File: config.mk
export PLATFORM = ihp-sg13g2
export DESIGN_NAME = ps2_frame_rx
export DESIGN_NICKNAME = d
export VERILOG_FILES = /design/src/rtl/ps2_frame_rx.sv
export SDC_FILE = /design/constraint.sdc
export NUM_CORES = 1
export LEC_CHECK = 0
export BUFFER_PORTS_ARGS = -buffer_cell sg13g2_buf_2
export CORE_MARGIN = 20
export CORE_UTILIZATION = 40
export CTS_CLUSTER_DIAMETER = 80
export CTS_CLUSTER_SIZE = 5
export DETAILED_ROUTE_END_ITERATION = 10
export PLACE_DENSITY = 0.55
export SLEW_MARGIN = 10
export SYNTH_ARGS = -nofsm -noshare
export SYNTH_HDL_FRONTEND = slang
export SYNTH_SLANG_ARGS = --single-unit
File: constraint.sdc
create_clock -name clk -period 1.3 [get_ports clk]
set_input_delay 0.065 -clock clk [delete_from_list [all_inputs] [get_ports clk]]
set_output_delay 0.065 -clock clk [all_outputs]
set_load 0.02 [all_outputs]
File: src/rtl/ps2_frame_rx.sv
// PS/2 keyboard frame receiver: synchronizes and deglitches the PS/2 lines,
// decodes 11-bit frames and folds E0/F0 prefixes into is_ext/is_break flags.
module ps2_frame_rx #(
  parameter int FILTER_LEN     = 8,
  parameter int TIMEOUT_CYCLES = 50000
) (
  input  logic       clk,
  input  logic       rst_n,
  input  logic       ps2k_clk,
  input  logic       ps2k_data,
  output logic [7:0] code,
  output logic       code_valid,
  output logic       is_break,
  output logic       is_ext,
  output logic       frame_err
);

  localparam int FW = $clog2(FILTER_LEN + 1);
  localparam int TW = $clog2(TIMEOUT_CYCLES + 1);
  localparam logic [FW-1:0] FLT_LAST = FW'(FILTER_LEN - 1);
  localparam logic [TW-1:0] TMO_LAST = TW'(TIMEOUT_CYCLES - 1);

  typedef enum logic [1:0] {IDLE, DATA, PARITY, STOP} state_t;

  state_t        state;
  logic          clk_s1, clk_s2, data_s1, data_s2;
  logic          filt_clk, filt_prev;
  logic [FW-1:0] flt_cnt;
  logic [TW-1:0] tmo_cnt;
  logic [2:0]    bit_cnt;
  logic [7:0]    shift;
  logic          par_bit;
  logic          ext_pending, brk_pending;
  logic          fall;

  assign fall = filt_prev & ~filt_clk;

  // Sync flops and filter reset to 1 so the bus looks idle out of reset.
  always_ff @(posedge clk or negedge rst_n) begin
    if (!rst_n) begin
      clk_s1    <= 1'b1;
      clk_s2    <= 1'b1;
      data_s1   <= 1'b1;
      data_s2   <= 1'b1;
      filt_clk  <= 1'b1;
      filt_prev <= 1'b1;
      flt_cnt   <= '0;
    end else begin
      clk_s1    <= ps2k_clk;
      clk_s2    <= clk_s1;
      data_s1   <= ps2k_data;
      data_s2   <= data_s1;
      filt_prev <= filt_clk;
      if (clk_s2 == filt_clk) begin
        flt_cnt <= '0;
      end else if (flt_cnt == FLT_LAST) begin
        filt_clk <= clk_s2;
        flt_cnt  <= '0;
      end else begin
        flt_cnt <= flt_cnt + FW'(1);
      end
    end
  end

  always_ff @(posedge clk or negedge rst_n) begin
    if (!rst_n) begin
      state       <= IDLE;
      tmo_cnt     <= '0;
      bit_cnt     <= '0;
      shift       <= '0;
      par_bit     <= 1'b0;
      ext_pending <= 1'b0;
      brk_pending <= 1'b0;
      code        <= '0;
      code_valid  <= 1'b0;
      is_break    <= 1'b0;
      is_ext      <= 1'b0;
      frame_err   <= 1'b0;
    end else begin
      code_valid <= 1'b0;
      frame_err  <= 1'b0;
      if (state == IDLE || fall) tmo_cnt <= '0;
      else                       tmo_cnt <= tmo_cnt + TW'(1);

      if (state != IDLE && !fall && tmo_cnt == TMO_LAST) begin
        state       <= IDLE;
        frame_err   <= 1'b1;
        ext_pending <= 1'b0;
        brk_pending <= 1'b0;
      end else if (fall) begin
        case (state)
          IDLE: begin
            if (!data_s2) begin
              state   <= DATA;
              bit_cnt <= '0;
            end
          end
          DATA: begin
            shift   <= {data_s2, shift[7:1]};
            bit_cnt <= bit_cnt + 3'd1;
            if (bit_cnt == 3'd7) state <= PARITY;
          end
          PARITY: begin
            par_bit <= data_s2;
            state   <= STOP;
          end
          STOP: begin
            state <= IDLE;
            // Good frame needs stop=1 and odd parity over data plus parity bit.
            if (data_s2 && (^{shift, par_bit})) begin
              if (shift == 8'hE0) begin
                ext_pending <= 1'b1;
              end else if (shift == 8'hF0) begin
                brk_pending <= 1'b1;
              end else begin
                code        <= shift;
                is_break    <= brk_pending;
                is_ext      <= ext_pending;
                code_valid  <= 1'b1;
                ext_pending <= 1'b0;
                brk_pending <= 1'b0;
              end
            end else begin
              frame_err   <= 1'b1;
              ext_pending <= 1'b0;
              brk_pending <= 1'b0;
            end
          end
          default: state <= IDLE;
        endcase
      end
    end
  end

endmodule

# Word-level counts from Yosys, hierarchy flattened
# Cells that the tools add are included.
# W data, S select, Z words.
word_totals:
  reg_bits: 54
  inputBits: 4
  out_inout_bits: 12
  elab_cells: 93
classes:
  eq_ne: 14
  add_sub_neg: 3
  muxes: 32
  reduce_logical: 19
  n_bitwise: 6
op_table:
  columns: ["cell", "count"]
  rows:
  - ["$mux W1", 22]
  - ["$add A16 B1 Y16 const B", 1]
  - ["$eq A16 B16 Y1 const B", 1]
  - ["$eq A8 B8 Y1 const B", 2]
  - ["$mux W16", 1]
  - ["$reduce_and A3 Y1", 5]
  - ["$reduce_xor A9 Y1", 1]
  - ["$mux W2", 4]
  - ["$mux W4", 2]
  - ["$pmux W2 S4", 1]
  - ["$reduce_bool A2 Y1", 4]
  - ["$ne A3 B3 Y1 const B", 2]
  - ["$pmux W3 S2", 1]
  - ["$reduce_and A6 Y1", 1]
  - ["$not A1 Y1", 5]
  - ["$add A4 B1 Y4 const B", 1]
  - ["$eq A2 B2 Y1 const B", 2]
  - ["$eq A4 B3 Y1 const B", 1]
  - ["$ne A4 B4 Y1 const B", 1]
  - ["$reduce_and A4 Y1", 1]
  - ["$add A3 B1 Y3 const B", 1]
  - ["$eq A3 B3 Y1 const B", 1]
  - ["$logic_and A1 B1 Y1", 3]
  - ["$mux W3", 1]
  - ["9 further kinds", 9]

# Longest topological paths before layout
logic_depth:
  word_depth: 7
  depth_mapped: 6
  mapped_depth_nobuf: 5

# Worst setup path before layout
# OpenSTA, ideal clock, no wires.
synth_path:
  kind: "register to register"
  startpoint: "register shift[2]"
  endpoint: "register code[5]"
  setup_slack_ns: 0.105
  setup_time_ns: 0.119
  path_buffers: 1
  arrival_time_ns: 1.076
  period_less_slack_ns: 1.195
  required_ns: 1.181
  path_stages_with_launch: 7
  path_cell_list: "dfrbpq_1 xnor2_1 xnor2_1 xnor2_1 mux2_2 buf_8 mux2_1"
synth_via:
  elab_chain_cells: 3
  word_cells_on_any_way: 7
  classes_between: "eq/ne: 2; bitwise: 2; reduce/logical: 3"
synth_lines:
  columns: ["item", "line_no", "text"]
  rows:
  - ["start: declaration", "31", "logic [7:0] shift;"]
  - ["start signal: assignment", "99", "shift <= {data_s2, shift[7:1]};"]
  - ["$eq A8 B8 Y1, or another cell as far along", "113", "end else if (shift == 8'hF0) begin"]
  - ["$not A1 Y1 (no line) / $logic_and A1 B1 Y1 (equally long branches)", null, null]
  - ["$reduce_and A6 Y1 (no line) *", null, null]
  - ["end signal: assignment", "116", "code <= shift;"]
  - ["end: declaration", "11", "output logic [7:0] code,"]
# Mark *: on every way between the ends. The rest lies on a longest branch, timed or not.
# A chain may end at the register's enable or synchronous reset.

# Worst setup path in the final report
layout_path:
  startpoint: "register shift[7]"
  endpoint: "register is_break"
layout_via:
  elab_chain_cells: 3
  word_cells_on_any_way: 7
  classes_between: "eq/ne: 2; bitwise: 2; reduce/logical: 3"
layout_lines:
  columns: ["item", "line_no", "text"]
  rows:
  - ["$eq A8 B8 Y1, or another cell as far along", "113", null]
  - ["$not A1 Y1 (no line) / $logic_and A1 B1 Y1 (equally long branches)", null, null]
  - ["$reduce_and A6 Y1 (no line) *", null, null]
  - ["end signal: assignment", "117", "is_break <= brk_pending;"]
  - ["end: declaration", "13", "output logic is_break,"]
# Marks and branches as above.

==> summary.md <==
| Metric | Value |
|---|---|
| Status | completed |
| Top Usage Layer GRT | Metal2 |
| Startpoint Class | flip-flop |
| Max-fanout violation count | 0 |
| Least-Margin Pin Slew | just under 0.3 ns |
| Clock Latency Late Sink | 0.23 ns |
| Pint | 0.00293 W |
| Synthesized area | 4430 µm² |
| Yosys synthesis warning count | 1 |
| Setup CP Type | flip-flop to flip-flop |
| Vias | 1581 |
| Max Cap Viol | 0 |
| Leakage power | 378 nW |
| Top post-synthesis cells by area | dfrbpq_1, mux2_1, xnor2_1, nor2_1, xor2_1 |
| Metal3 Resource Use GR | 7.04% |
| Final Cycle Share | 93.8% |
| Core ar. | 10700 µm² |
| Via density | 5.90 |
| Syn nets | 218 |
| Synth top area share | 59.8% |
| R2R Setup Slk | 0.08 ns |
| First-pass GRT wire length | 9810 µm |
| TritonCTS Buffers | 9 |
| Share of cells above drive strength 1 | 12.7% |
| Antenna Violating Nets Remaining | 0 |
| RSZ-0062 raised after global routing | false |
| Syn_area_per_cell | about 21 µm² |
| Area Growth Syn to Fin | 11.0% |
| Distinct cells, synth | 26 |
| Crit-path max FO | 5 |
| # rows | 27 |
| HPWL after detailed placement | between 4000 and 5000 µm |
| All-Layer GR Usage | 4.11% |
| CTS Buffer Depth | 2 |
| Syn Inst Count | ~210 |
| Sw Share | between 10% and 20% |
| Worst reg2reg startpoint | shift[7]$_DFFE_PN0P_ |
| Die area | 21100 µm² |
| Clock sinks | between 50 and 60 |
| R2r endpoint | is_break$_DFFE_PN0P_ |
| Initial antenna violation count | 0 |
| Net Sw Power | 0.000698 W |
| Seq/Total Area, Yosys | ~60% |
| Post-layout minimum cycle time | about 1.2 ns |
| WL final | approximately 5700 µm |
| Initial DRC count | 63 |
| Xor/xnor share of the synthesized area | under 10% |
| Max Slew Vio Count | 0 |
| Worst clock skew | 0.00350 ns |
| Initial core utilization | between 40 and 50% |
| DRT Pass-1 Iters | 5 |
| Flop pwr share | 70.4% |
| VDD IR max | 5.29 mV |
| Nets@finish | 272 |
| Fin Setup TNS | 0 ns |
| CP arrival | between 1 and 1.5 ns |
| PD cells | roughly 740 nW/µm² |
| Synthesized flop and latch total | 54 |
| Die Height | ~150 µm |
| Final Core Density | 46.0% |
| Post-synth top area cell | dfrbpq_1 |
| Final setup viols | 0 |
| Compound-gate portion of the synthesized area | 3.40% |
| Vias in the first global route | 1710 |
| Largest net degree at the start of global routing | 9 |
| Synth top cells by count | dfrbpq_1, nor2_1, mux2_1, nand2_1, xnor2_1 |
| CTS tree | built |
| Clk slew on worst S/H paths | 0.05 ns |
| Post-synthesis mux area share | 8.73% |
| PortBufs | 15 |
| Ant diodes | 0 |
| Root buffer selected by CTS | buf_4 |
| Most frequent cell after synthesis | dfrbpq_1 |
| Tap cell count | 0 |
| Worst Reg-to-Reg Cells | 6 |
| Combinational share of power | a little over an eighth |
| Final hold vios | 0 |
| Die Wd | 145 µm |
| DRC Markers | 0 |
| Crit. End Element | flip-flop |
| Hold Path Class | input pin to asynchronous set/reset pin |
| H-tree Lvls | 3 |
| Global route total overflow | 0 |
| Simple-Gate Fraction of Synth Area | 17.1% |
| Worst EP required | 1.41 ns |
| Boundary Pins | 16 |
| Slew margin rel. | 88.5% |
| Clock power share | 16.3% |
| Top_reg_cell synth | dfrbpq_1 |
| GP Congestion | 0.502 |
| Metal2 Resource Use GR | about a tenth |
| Combinational family with the most area after synthesis | simple AND/OR/NAND/NOR gates |
| Fmax | 821 MHz |
| WL/cell | 21.4 µm |
| GRT Metal4 Usage | 0% |
==> power by group through the flow <==
stage          sequential (W)  combinational [W]  clock (W)
2_1_floorplan         0.00257           0.000335          0
3_3_place_gp          0.00258           0.000482          0
3_5_place_dp          0.00258           0.000484          0
4_1_cts               0.00255           0.000488   0.000624
5_1_grt               0.00256           0.000547   0.000686
6_report              0.00255           0.000484   0.000591
==> per-layer routing <==
| metal | wire length (µm) | vias to the layer above | part of all wire, % |
|---|---|---|---|
| Metal5 | 0 | - | 0 |
| Metal4 | 73 | 0 | 1.3 |
| Metal3 | 2800 | 9 | 49 |
| Metal2 | 2850 | 695 | 50 |
| Metal1 | - | 877 | - |
==> stage by stage <==
stage               hold slack (ns)  setup slack, ns  power (W)  std cells  instance area [µm²]
global route                 0.0507         0.000270    0.00379        268                 4910
finish                       0.0700           0.0812    0.00363        268                 4910
floorplan                     0.116            0.105    0.00291        214                 4430
global placement              0.175           0.0923    0.00306        254                 4730
detailed placement            0.174           0.0737    0.00306        254                 4730
CTS                          0.0646           0.0546    0.00366        267                 4900
==> flip-flops by register name, summed over array words and instances (netlist names), 2 cells and up <==
| signal | count |
|---|---|
| tmo_cnt | 16 |
| code | 8 |
| shift | 8 |
| flt_cnt | 4 |
| bit_cnt | 3 |
| state | 2 |
==> layout by cell type (no fill, tap or decap), types with 2 or more instances in the layout <==
cell type and instances:
o21ai_1 8, nand4_1 9, mux2_1 18, and2_1 2, dfrbpq_1 53, nor2_1 27, nor2b_1 4, nor4_1 2
nand2_1 18, nor4_2 4, dlygate4sd3_1 2, inv_1 10, buf_1 29, mux2_2 3, xor2_1 12, xnor2_1 15
buf_4 9, a21oi_1 6, nor3_1 2, buf_2 17, nand3_1 7, nand2b_1 4
==> worst max-delay path, stage by stage, from the launching register on <==
cell and delay, ns:
dfrbpq_2 0.21, xnor2_1 0.14, xnor2_1 0.13, nor4_1 0.17, mux2_2 0.15, buf_1 0.13
mux2_1 0.18
==> kinds of logic after synthesis <==
logic type,count (synthesis)
xor gates and xnor gates,27
muxes,21
buffers and inverters,13
and+or+nand+nor,83
DFF,54
AOI/OAI and AO/OA,16
==> worst max path at each step <==
| stage | from | to | slack (ns) | cells past startpoint |
|---|---|---|---|---|
| 3_3_place_gp | shift[7]$_DFFE_PN0P_ | is_ext$_DFFE_PN0P_ | 0.09 | 6 |
| 3_5_place_dp | shift[7]$_DFFE_PN0P_ | is_ext$_DFFE_PN0P_ | 0.07 | 6 |
| 6_report | shift[7]$_DFFE_PN0P_ | is_break$_DFFE_PN0P_ | 0.08 | 6 |
| 2_1_floorplan | shift[2]$_DFFE_PN0P_ | code[5]$_DFFE_PN0P_ | 0.11 | 6 |
| 5_1_grt | filt_clk$_DFFE_PN1P_ | is_break$_DFFE_PN0P_ | 0.0003 | 6 |
| 4_1_cts | shift[7]$_DFFE_PN0P_ | is_break$_DFFE_PN0P_ | 0.05 | 6 |
==> final cells by class <==
| type | count | area (µm²) |
|---|---|---|
| fill | 639 | 5770 |
| clock inverter | 2 | 10.9 |
| sequential | 54 | 2650 |
| timing repair buffer | 48 | 397 |
| clock buffer | 9 | 131 |
| inverter | 8 | 43.5 |
| multi-input combinational | 147 | 1680 |
==> repair_timing <==
action,in CTS,in global routing
endpoints found under the setup margin,0,10
setup buffers,0,1
resized for setup,0,1
hold endpoints to repair,2,0
hold buffers,2,0
Note: power is estimated with default switching activity, not from simulation.
